<file path="config.mk">
export PLATFORM = ihp-sg13g2
export DESIGN_NAME = multi_channel_frequency_generator
export DESIGN_NICKNAME = d
export VERILOG_FILES = /design/src/rtl/multi_channel_frequency_generator.sv
export SDC_FILE = /design/constraint.sdc
export NUM_CORES = 1
export LEC_CHECK = 0
export BUFFER_PORTS_ARGS = -buffer_cell sg13g2_buf_4
export CORE_UTILIZATION = 62
export DETAILED_ROUTE_END_ITERATION = 10
export GPL_TIMING_DRIVEN = 0
export PLACE_DENSITY = 0.86
export SYNTH_ARGS = -nofsm -noshare
export SYNTH_HDL_FRONTEND = slang
export SYNTH_SLANG_ARGS = --single-unit
</file>
<file path="constraint.sdc">
create_clock -name sys_clk -period 2.15 [get_ports sys_clk]
set_input_delay 0.43 -clock sys_clk [delete_from_list [all_inputs] [get_ports sys_clk]]
set_output_delay 0.43 -clock sys_clk [all_outputs]
set_load 0.02 [all_outputs]
</file>
<file path="src/rtl/multi_channel_frequency_generator.sv">
// Multi-channel carrier generator: each channel divides sys_clk into a 50% duty clock
// with boundary strobes, and runs either free (enable level) or as a counted burst.
module multi_channel_frequency_generator #(
    parameter int CHANNELS    = 4,
    parameter int WIDTH       = 16,
    parameter int BURST_WIDTH = 8
) (
    input  logic                            sys_clk,
    input  logic                            reset,
    input  logic [CHANNELS-1:0]             enable,
    input  logic [CHANNELS-1:0]             start,
    input  logic [CHANNELS-1:0]             mode,
    input  logic [CHANNELS*WIDTH-1:0]       half_period,
    input  logic [CHANNELS*BURST_WIDTH-1:0] burst_len,
    output logic [CHANNELS-1:0]             out_clk,
    output logic [CHANNELS-1:0]             out_pulse,
    output logic [CHANNELS-1:0]             busy,
    output logic [CHANNELS-1:0]             done
);

    typedef enum logic [1:0] {
        IDLE  = 2'd0,
        RUN   = 2'd1,
        DRAIN = 2'd2
    } state_e;

    for (genvar ch = 0; ch < CHANNELS; ch++) begin : gChan
        state_e                 state_q, state_d;
        logic [WIDTH-1:0]       count_q, count_d;
        logic [WIDTH-1:0]       shadowH_q, shadowH_d;
        logic [BURST_WIDTH-1:0] burstCnt_q, burstCnt_d;
        logic                   burstMode_q, burstMode_d;
        logic                   zeroPend_q, zeroPend_d;
        logic                   outClk_q, outClk_d;
        logic                   outPulse_q, outPulse_d;
        logic                   busy_q, busy_d;
        logic                   done_q, done_d;

        logic [WIDTH-1:0]       halfPeriod;
        logic [BURST_WIDTH-1:0] burstLen;
        logic                   terminal;
        logic                   freeRunStop;

        assign halfPeriod  = half_period[ch*WIDTH +: WIDTH];
        assign burstLen    = burst_len[ch*BURST_WIDTH +: BURST_WIDTH];
        assign terminal    = (count_q == shadowH_q);
        assign freeRunStop = (state_q == RUN) && !burstMode_q && !enable[ch];

        // A zero-length burst never leaves IDLE; zeroPend only delays its done strobe by one edge.
        always_comb begin
            state_d     = state_q;
            count_d     = count_q;
            shadowH_d   = shadowH_q;
            burstCnt_d  = burstCnt_q;
            burstMode_d = burstMode_q;
            zeroPend_d  = 1'b0;
            outClk_d    = outClk_q;
            outPulse_d  = 1'b0;
            done_d      = 1'b0;

            case (state_q)
                IDLE: begin
                    if (zeroPend_q) begin
                        done_d = 1'b1;
                    end else if (!mode[ch] && enable[ch]) begin
                        state_d     = RUN;
                        count_d     = '0;
                        shadowH_d   = halfPeriod;
                        burstMode_d = 1'b0;
                        burstCnt_d  = burstLen;
                    end else if (mode[ch] && start[ch]) begin
                        count_d     = '0;
                        shadowH_d   = halfPeriod;
                        burstMode_d = 1'b1;
                        burstCnt_d  = burstLen;
                        if (burstLen == '0) begin
                            zeroPend_d = 1'b1;
                        end else begin
                            state_d = RUN;
                        end
                    end
                end

                RUN, DRAIN: begin
                    if (freeRunStop && !outClk_q) begin
                        state_d = IDLE;
                        count_d = '0;
                    end else begin
                        if (freeRunStop) begin
                            state_d = DRAIN;
                        end
                        if (terminal) begin
                            count_d    = '0;
                            outClk_d   = !outClk_q;
                            outPulse_d = 1'b1;
                            shadowH_d  = halfPeriod;
                            if (!outClk_q) begin
                                if (burstMode_q && (burstCnt_q != '0)) begin
                                    burstCnt_d = burstCnt_q - 1'b1;
                                end
                            end else if (freeRunStop || (state_q == DRAIN) ||
                                         (burstMode_q && (burstCnt_q == '0))) begin
                                state_d = IDLE;
                                done_d  = burstMode_q;
                            end
                        end else begin
                            count_d = count_q + 1'b1;
                        end
                    end
                end

                default: begin
                    state_d = IDLE;
                    count_d = '0;
                end
            endcase

            busy_d = (state_d != IDLE);
        end

        always_ff @(posedge sys_clk or negedge reset) begin
            if (!reset) begin
                state_q     <= IDLE;
                count_q     <= '0;
                shadowH_q   <= '0;
                burstCnt_q  <= '0;
                burstMode_q <= 1'b0;
                zeroPend_q  <= 1'b0;
                outClk_q    <= 1'b0;
                outPulse_q  <= 1'b0;
                busy_q      <= 1'b0;
                done_q      <= 1'b0;
            end else begin
                state_q     <= state_d;
                count_q     <= count_d;
                shadowH_q   <= shadowH_d;
                burstCnt_q  <= burstCnt_d;
                burstMode_q <= burstMode_d;
                zeroPend_q  <= zeroPend_d;
                outClk_q    <= outClk_d;
                outPulse_q  <= outPulse_d;
                busy_q      <= busy_d;
                done_q      <= done_d;
            end
        end

        assign out_clk[ch]   = outClk_q;
        assign out_pulse[ch] = outPulse_q;
        assign busy[ch]      = busy_q;
        assign done[ch]      = done_q;
    end

endmodule

</file>
==> key figures, run 1 <==
Yosys
  • Share of the synthesized area in the top cell type: 0.5037
  • Top cells by area, synth: dfrbpq_1, mux2_1, xor2_1
  • Synth unique cells: 36
  • Cell taking the most area after synthesis: dfrbpq_1
  • Post-Syn Area: 18680 um^2
  • Post-Synthesis Cells: 1039
  • Most frequent cell after synthesis: dfrbpq_1
  • Largest family of logic cells by synthesized area: simple AND/OR/NAND/NOR gates
  • Post-synthesis sequential element count: 192
  • Sequential cell area fraction in the yosys report: 0.5037
  • Compound-cell area share of the yosys netlist: 0.07682
  • Syn nets: 1149
  • Synth Flop Type: dfrbpq_1
  • XOR/XNOR Fraction of Synth Area: 0.09482
  • Synthesis Warnings: 1
  • Mux cell area share after synthesis: 0.07258
  • Most frequent cells after synthesis: dfrbpq_1, nor2_1, o21ai_1
  • Syn Area/Cell: 17.97 um^2
  • Area fraction in and, or, nand and nor cells after synthesis: 0.1926

Drt
  • DRT Wirelength: 32890 um
  • Metal3 wire length: 13990 um
  • Metal2 wire length: between 15000 and 20000 um
  • DR vias: 7960
  • Vias per cell: 6.307
  • Iteration-0 DRC Markers: 399
  • Avg WL per Cell: 26.06 um
  • DR WL Metal4: ~1100 um
  • Drt first pass iters: 5
  • Residual DRC: 0
  • Remaining antenna violation count: 0

Global route
  • Initial antenna violation count: 0
  • Vias in the first global route: 8244
  • Grt ovf: 0
  • Largest net degree at the start of global routing: 17
  • GRT Util Overall: 0.1031
  • Global-route wire length before repair: 53250 um

CTS
  • Clock tree buffer depth: 3
  • Clock-pin slew on the worst setup and hold paths: 0.03 ns
  • H-tree levels: 5
  • Root Buffer: buf_8
  • CTS tree: built
  • Post-CTS sizing: 0
  • Clock latency on the worst-skew pair: roughly 0.37 ns
  • Cts hold-fix bufs: 0
  • Setup Fix Bufs, Post-CTS: 0
  • Num CTS Buffers: between 40 and 50
  • CTS Sinks: 192

STA
  • Unrepaired setup endpoints after global routing: false
  • Fin. Hold Viols: 0
  • Post-route clock skew: 0.006589 ns
  • Worst-Margin Slew: 0.3550 ns
  • Relative slew slack: 0.8584
  • FMAX: 515.8 MHz
  • Slew Viols, Final: 0
  • Period Utilization, post-route: 0.9018
  • Final setup fails: 0
  • Setup TNS: 0 ns
  • Max-fanout violation count: 1
  • Tmin final: 1.939 ns

Hold path
  • Min-delay src: start[3]
  • Hold worst-path end: gChan[3].zeroPend_q
  • Worst Hold Class: input port to flip-flop
  • Cells on Worst Hold Path: 3

Floorplanning
  • Io pins: 126
  • Starting density of the core: 0.6336
  • Core area: 29470 um^2
  • Die width: 208.6 um
  • Die area: 43500 um^2
  • Row count: 45
  • Tap cells: 0
  • Die Y: roughly 210 um

Critical path
  • Flop2flop setup slack: roughly 0.21 ns
  • Critical path fanouts, max: 8
  • Critical path arrival: 2.19 ns
  • Data required, critical path: 2.40 ns
  • Crit Reg-Reg Endpoint: gChan[0].shadowH_q[2]
  • CP Class: flip-flop to flip-flop
  • Startpoint types: flip-flop
  • R2R depth: 12
  • Crit Reg-Reg Startpoint: gChan[0].count_q[1]
  • Worst setup EP type: flip-flop

Cells and area
  • Final Instance Area: approximately 22000 um^2
  • Share of cells above drive strength 1: 0.1862
  • Final Non-Filler Cells: 1262
  • P&R area growth vs syn: 19.56%
  • Nets@finish: ~1400
  • Diodes inserted: 0

Power
  • PD cells: slightly below 600 nW/um^2
  • P_leak: 623.7 nW
  • Tot Pwr: 0.01312 W
  • Worst vdd ir: 0.006826 V

Run status
  • Failing checks: fanout limit
  • Status: finished with violations

Placed design
  • Detailed placer's ending HPWL: 25030 um
  • Dpl cells: 1213
  • Cell area after placement: 20820 um^2
  • IO Port Bufs: approximately 120
  • GP Congestion: 0.5267

Flow run
  • MaxCap Viol Count: 0
[registers in the layout, summed over array words and instances, names as in the netlist]
register	count
gChan.count_q	64
gChan.state_q	8
gChan.burstCnt_q	32
gChan.shadowH_q	64
gChan.outClk_q	4
gChan.done_q	4
gChan.outPulse_q	4
gChan.busy_q	4
gChan.burstMode_q	4
gChan.zeroPend_q	4
[area by class of cell]
| cell class | count | area (um^2) |
|---|---|---|
| inverters | 30 | 163.3 |
| flip-flops and latches | 192 | 9406 |
| repair buffers | 174 | 2148 |
| clock buffers | 49 | 1504 |
| fillers | 1211 | 7147 |
| plain buffers | 80 | 948.9 |
| multi-input cells | 737 | 8158 |
[power breakdown]
| part | internal, W | total, W | switching [W] |
|---|---|---|---|
| logic | 0.00157 | 0.00308 | 0.00151 |
| registers | 0.00628 | 0.00677 | 0.000489 |
| clock network | 0.00221 | 0.00327 | 0.00106 |
| total | 0.0101 | 0.0131 | 0.00306 |
[critical path, stage by stage, from the launching register on]
cell and delay, ns:
dfrbpq_1 0.17, buf_2 0.10, xor2_1 0.11, nor4_1 0.22, nand4_1 0.17, buf_4 0.12, buf_1 0.14, o21ai_1 0.12
nand2_1 0.08, buf_4 0.11, buf_4 0.09, buf_1 0.20, mux2_1 0.18
[stage by stage]
stage / hold WS, ns / worst slack, ns / utilization
CTS: 0.1913 / 0.1987 / 0.7575
floorplan: 0.2768 / 0.6559 / -
global route: 0.1849 / 0.04432 / 0.7575
detailed placement: 0.2955 / 0.2132 / 0.7065
global placement: 0.2945 / 0.2404 / 0.6937
finish: 0.2207 / 0.2112 / 0.7575
[cells in the final DEF (no fill, tap or decap), types with 19 or more instances in the layout]
cell / count
a21oi_1: 37
and2_1: 22
buf_1: 95
buf_16: 19
buf_4: 136
buf_8: 41
dfrbpq_1: 192
inv_1: 30
mux2_1: 67
nand2_1: 63
nand3_1: 45
nand4_1: 26
nor2_1: 110
nor2b_1: 24
nor3_1: 21
o21ai_1: 73
xnor2_1: 52
xor2_1: 70
[logic make-up (layout without fill, tap and decap cells)]
| family | count (synthesis) | count (layout) |
|---|---|---|
| simple gates | 396 | 396 |
| flops | 192 | 192 |
| compound gates | 145 | 145 |
| xor+xnor | 122 | 122 |
| buf+inv | 110 | 333 |
| mux | 74 | 74 |
[routing by layer]
metal,part of all wire,track usage
Metal2,0.54,0.2651
Metal3,0.43,0.1574
Metal4,0.032,0.001022
Metal5,0,0
[worst max-delay path by stage]
stage	startpoint	end	slack (ns)	cells after the start
after detailed placement	gChan[3].count_q[4]	gChan[3].shadowH_q[5]	0.21	10
after global routing	gChan[0].count_q[5]	gChan[0].shadowH_q[2]	0.04	12
after floorplan	enable[0]	gChan[0].count_q[15]	0.66	7
after global placement	reset	gChan[1].count_q[10]	0.24	1
final	gChan[0].count_q[1]	gChan[0].shadowH_q[2]	0.21	12
after CTS	gChan[3].count_q[4]	gChan[3].shadowH_q[8]	0.20	10
Power figures use the tool's default switching activity.
==> run 2: changes to the inputs <==
Settings changed: CORE_UTILIZATION 62 to 59, PLACE_DENSITY 0.86 to 0.83.
Clock period 2.15 ns to 2.1 ns, I/O delays scaled along.
==> key figures, run 2 (same netlist as run 1, synthesis figures left out) <==
Global route
  • Largest net degree at the start of global routing: 17
  • Grt ovf: 0
  • Vias in the first global route: 8213
  • Global-route wire length before repair: 52910 um
  • Initial antenna violation count: 0
  • GRT Util Overall: 0.09759

Power
  • P_leak: 715.3 nW
  • Tot Pwr: 0.01346 W
  • Worst vdd ir: ~0.0065 V
  • PD cells: 602.4 nW/um^2

Floorplanning
  • Die Y: 212.9 um
  • Tap cells: 0
  • Starting density of the core: 0.6048
  • Core area: 30880 um^2
  • Die width: 212.9 um
  • Io pins: approximately 130
  • Row count: 46
  • Die area: around 45000 um^2

STA
  • FMAX: 523.7 MHz
  • Relative slew slack: 0.8578
  • Final setup fails: 0
  • Period Utilization, post-route: 0.9093
  • Unrepaired setup endpoints after global routing: false
  • Slew Viols, Final: 0
  • Fin. Hold Viols: 0
  • Worst-Margin Slew: 0.3566 ns
  • Tmin final: 1.910 ns
  • Post-route clock skew: 0.006358 ns
  • Setup TNS: 0 ns
  • Max-fanout violation count: 1
  • Final worst slack: 0.1904 ns

CTS
  • Root Buffer: buf_8
  • Clock latency on the worst-skew pair: ~0.37 ns
  • Clock-pin slew on the worst setup and hold paths: about 0.03 ns
  • H-tree levels: 5
  • Num CTS Buffers: 49
  • CTS tree: built
  • Clock tree buffer depth: 3
  • CTS Sinks: about 190

Drt
  • Drt first pass iters: 5
  • DRT Wirelength: ~33000 um
  • Remaining antenna violation count: 0
  • Avg WL per Cell: 26.07 um
  • Iteration-0 DRC Markers: about 400
  • Residual DRC: 0
  • DR vias: 7869
  • Vias per cell: just over 6

Critical path
  • Critical path arrival: roughly 2.2 ns
  • Flop2flop setup slack: 0.19 ns
  • Startpoint types: flip-flop
  • Crit Reg-Reg Startpoint: gChan[0].count_q[1]
  • CP Class: flip-flop to flip-flop
  • Critical path fanouts, max: 8
  • Crit Reg-Reg Endpoint: gChan[0].shadowH_q[1]
  • Data required, critical path: 2.35 ns
  • R2R depth: 12
  • Worst setup EP type: flip-flop

Flow run
  • MaxCap Viol Count: 0

Cells and area
  • Diodes inserted: 0
  • Top Registers: gChan.count_q x64, gChan.shadowH_q x64, gChan.burstCnt_q x32
  • Share of cells above drive strength 1: 0.1869
  • Filler cells: between 1000 and 1500
  • Commonest non-fill, non-tap cell in the layout: dfrbpq_1
  • Nets@finish: 1375
  • Final Non-Filler Cells: 1263
  • Commonest cells after routing, fill and taps aside: dfrbpq_1, buf_4, nor2_1
  • Final Instance Area: 22350 um^2
  • P&R area growth vs syn: 19.65%

Placed design
  • Cell area after placement: 20830 um^2
  • Pre-CTS WS: 0.1777 ns
  • Detailed placer's ending HPWL: between 20000 and 30000 um
  • IO Port Bufs: 122
  • Dpl cells: 1214
  • GP Congestion: approximately 0.50

Hold path
  • Cells on Worst Hold Path: 3
  • Hold worst-path end: gChan[1].zeroPend_q
  • Min-delay src: mode[1]
  • Worst Hold Class: input port to flip-flop

Run status
  • Failing checks: fanout limit
  • Status: finished with violations
run 2: changes by cell type in the layout (fill, tap and decap cells not counted), sizes merged:
cell	previous run	this run
buf	303	304
run 2: cell type report:
| type | count | area (um^2) | share of cell area |
|---|---|---|---|
| Sequential cell | 192 | 9406 | 0.4209 |
| Inverter | 30 | 163.3 | 0.007308 |
| Multi-Input combinational cell | 737 | 8168 | 0.3655 |
| Buffer | 80 | 948.9 | 0.04246 |
| Timing Repair Buffer | 175 | 2156 | 0.09646 |
| Clock buffer | 49 | 1504 | 0.06731 |
run 2: timing repair:
action,in CTS,in global routing
hold buffers,0,0
gates resized for setup,0,1
setup buffers,0,0
endpoints found under the setup margin,0,3
run 2: worst max-delay path by stage:
stage | start | end | cells after the start
floorplan | enable[0] | gChan[0].count_q[15] | 7
global placement | reset | gChan[1].shadowH_q[10] | 1
detailed placement | gChan[0].count_q[11] | gChan[0].shadowH_q[6] | 11
CTS | gChan[0].count_q[10] | gChan[0].shadowH_q[1] | 11
global route | gChan[0].count_q[13] | gChan[0].shadowH_q[1] | 11
finish | gChan[0].count_q[1] | gChan[0].shadowH_q[1] | 12
run 2: power breakdown:
group	internal (W)	total, W	switching [W]
combinational	0.00161	0.00318	0.00156
clock	0.00226	0.00335	0.00109
sequential	0.00643	0.00693	0.000501
total	0.0103	0.0135	0.00316
run 2: critical path, cell delays in order, from the launching register on:
cell and delay (ns):
dfrbpq_1 0.16, buf_2 0.10, xor2_1 0.12, nor4_1 0.18
nand4_1 0.17, buf_4 0.12, buf_1 0.15, o21ai_1 0.14
nand2_1 0.08, buf_4 0.11, buf_4 0.09, buf_1 0.19
mux2_1 0.19
run 2: per-stage QoR:
stage / hold slack (ns) / util
floorplan: 0.2768 / -
global placement: 0.2927 / 0.6621
detailed placement: 0.2995 / 0.6746
CTS: 0.1792 / 0.7233
global route: 0.1832 / 0.7236
finish: 0.2092 / 0.7236
run 2: layer usage:
| metal | wire (um) | track usage |
|---|---|---|
| Metal5 | 0 | 0 |
| Metal4 | 681 | 0.0003896 |
| Metal3 | 13730 | 0.1468 |
| Metal2 | 18510 | 0.2545 |
==> run 3: changes to the inputs <==
Settings changed: ABC_AREA set to 1.
Clock period 2.1 ns to 1.8 ns, I/O delays scaled along.
==> key figures, run 3 <==
Run status
  • Status: finished with violations
  • Failing checks: fanout limit

STA
  • Final setup fails: 0
  • Max-fanout violation count: 1
  • Period Utilization, post-route: 0.9315
  • Relative slew slack: 0.8907
  • Tmin final: 1.677 ns
  • Post-route clock skew: 0.007557 ns
  • Hold_ws: 0.1520 ns
  • Slew Viols, Final: 0
  • FMAX: 596.4 MHz
  • Worst-Margin Slew: ~0.27 ns
  • Fin. Hold Viols: 0

CTS
  • Clock tree buffer depth: 3
  • Clock latency on the worst-skew pair: between 0.3 and 0.4 ns
  • Clock-pin slew on the worst setup and hold paths: ~0.030 ns
  • Num CTS Buffers: 49
  • H-tree levels: 5
  • CTS tree: built
  • Cts hold-fix bufs: 0
  • CTS Sinks: 192
  • Root Buffer: buf_8

Floorplanning
  • Die width: 210.9 um
  • Io pins: ~130
  • Die area: ~44000 um^2
  • Row count: 46
  • Tap cells: 0
  • Starting density of the core: 0.5992
  • Die Y: 210.9 um
  • Core area: between 30000 and 40000 um^2

Critical path
  • R2R depth: 10
  • WP buf/inv: 2
  • Critical Path Max Stage Delay: between 0.2 and 0.25 ns
  • Critical path arrival: between 1.5 and 2 ns
  • CP max stage cell: dfrbpq_1
  • Startpoint types: flip-flop
  • Worst setup EP type: flip-flop
  • Crit-path cells: xor2_1 -> nor4_2 -> nand4_1 -> nor2_2 -> nor2_1 -> nor2b_2 -> nand2_2 -> buf_4 -> buf_1 -> o21ai_1
  • Critical path fanouts, max: 8
  • Top delay family on crit path: simple AND/OR/NAND/NOR gates
  • CP Class: flip-flop to flip-flop
  • Data required, critical path: 2.03 ns
  • WP depth: 10

Drt
  • DR WL Metal4: 962 um
  • Drt first pass iters: 4
  • Metal2 wire length: 18490 um
  • Residual DRC: 0
  • Avg WL per Cell: 24.35 um
  • DR vias: 8251
  • Metal3 wire length: 14150 um
  • Remaining antenna violation count: 0
  • DRT Wirelength: 33600 um
  • Vias per cell: 5.979
  • Iteration-0 DRC Markers: 400

Cells and area
  • Post-Route Utilization: 0.7261
  • Footprint of the multi-input gates: ~7700 um^2
  • P&R area growth vs syn: 21.18%
  • Top Registers: gChan.count_q x64, gChan.shadowH_q x64, gChan.burstCnt_q x32
  • Nets@finish: 1492
  • Diodes inserted: 0
  • Commonest cells after routing, fill and taps aside: dfrbpq_1, nor2_1, nand2_1, buf_4, inv_1
  • Share of cells above drive strength 1: 0.1870
  • Commonest non-fill, non-tap cell in the layout: dfrbpq_1
  • Sequential Area: about 9400 um^2
  • Filler cells: 1326

Yosys
  • Top cells by area, synth: dfrbpq_1, nor2_1, nand2_1
  • Most frequent cells after synthesis: dfrbpq_1, nor2_1, nand2_1
  • Sequential cell area fraction in the yosys report: 0.5153
  • Post-synthesis sequential element count: 192
  • Most frequent cell after synthesis: dfrbpq_1
  • Cell taking the most area after synthesis: dfrbpq_1
  • Post-Synthesis Cells: 1144
  • Share of the synthesized area in the top cell type: 0.5153
  • Syn Area/Cell: 15.96 um^2
  • Post-Syn Area: 18250 um^2
  • Synth Flop Type: dfrbpq_1
  • Synthesis Warnings: 1
  • Syn nets: 1254
  • Synth unique cells: 32

Hold path
  • Cells on Worst Hold Path: 3
  • Worst Hold Class: input port to flip-flop

Placed design
  • GP Congestion: 0.5347
  • Detailed placer's ending HPWL: between 20000 and 30000 um
  • IO Port Bufs: between 100 and 150

Global route
  • GRT Util Overall: 0.1008
  • Initial antenna violation count: 0
  • Grt ovf: 0
  • Largest net degree at the start of global routing: 17
  • Global-route wire length before repair: about 53000 um
  • Vias in the first global route: 8396

Power
  • PD cells: roughly 800 nW/um^2
  • P_leak: 687.3 nW
  • Worst vdd ir: 0.005967 V

Flow run
  • MaxCap Viol Count: 0
-- run 3: cell types whose count changed after synthesis, sizes merged, moves of 17 or more --
| cell | previous run | this run |
|---|---|---|
| inv | 30 | 138 |
| mux2 | 74 | 50 |
| xnor2 | 52 | 25 |
| nor3 | 23 | 80 |
| and2 | 23 | 6 |
| nor2 | 114 | 154 |
| nor2b | 24 | 47 |
| nand2 | 64 | 145 |
| buf | 80 | 41 |
| xor2 | 70 | 49 |
-- run 3: metrics by stage --
step / cell area [um^2] / setup TNS, ns / total power, W / instances / worst slack [ns]
global route: 22120 / -0.07163 / 0.01859 / 1380 / -0.02792
global placement: 20070 / -2.661 / 0.01320 / 1269 / -0.06731
CTS: 22030 / 0 / 0.01763 / 1375 / 0.003730
finish: 22120 / 0 / 0.01771 / 1380 / 0.1233
detailed placement: 20470 / -6.346 / 0.01361 / 1324 / -0.3505
floorplan: 18250 / 0 / 0.01217 / 1144 / 0.4037
-- run 3: kinds of logic (layout without fill, tap and decap cells) --
group	Yosys count	count (layout)	share of synthesized area
AO/OA/AOI/OAI	134	134	0.07025
XOR/XNOR	74	74	0.05884
buffers and inverters	179	415	0.06471
flip-flops	192	192	0.5153
multiplexers	50	50	0.04970
AND/OR/NAND/NOR	515	515	0.2412
-- run 3: metal layers --
metal / up-vias / part of all wire / global-route usage
Metal5: - / 0 / 0
Metal4: 0 / 0.029 / 0.0002987
Metal3: 181 / 0.42 / 0.1519
Metal2: 3724 / 0.55 / 0.2631
Metal1: 4346 / - / -
-- run 3: timing repair --
action | in CTS | in global routing
pin swaps | 4 | 6
setup buffers | 2 | 5
endpoints found under the setup margin | 27 | 48
resized for setup | 8 | 11
-- run 3: area by class of cell --
cell class	count	area share
Sequential cell	192	0.4252
Inverter	138	0.03494
Buffer	41	0.01845
Timing Repair Buffer	187	0.1045
Multi-Input combinational cell	773	0.3489
Clock buffer	49	0.06800
-- run 3: worst min-delay path: cells and delay by family --
kind	cells	cell delay (ns)
AND/OR/NAND/NOR	1	0.03
AO/OA/AOI/OAI	1	0.04
buffers and inverters	1	0.06
-- run 3: power breakdown --
part | switching [W] | internal (W) | total, W
Clock | 0.00129 | 0.00264 | 0.00393
Combinational | 0.00277 | 0.00260 | 0.00537
Sequential | 0.000652 | 0.00775 | 0.00840
Total | 0.00472 | 0.0130 | 0.0177
-- run 3: final timing paths --
path / startpoint / slack, ns / endpoint
max in group asynchronous: reset / 0.64 / gChan[3].count_q[4]
hold / removal: half_period[57] / 0.15 / gChan[3].shadowH_q[9]
min in group asynchronous: reset / 0.58 / gChan[3].shadowH_q[4]
setup / recovery: gChan[1].count_q[6] / 0.12 / gChan[1].burstCnt_q[1]
setup reg to reg: gChan[1].count_q[6] / 0.12 / gChan[1].burstCnt_q[1]
hold reg to reg: gChan[0].burstCnt_q[2] / 0.29 / gChan[0].burstCnt_q[2]
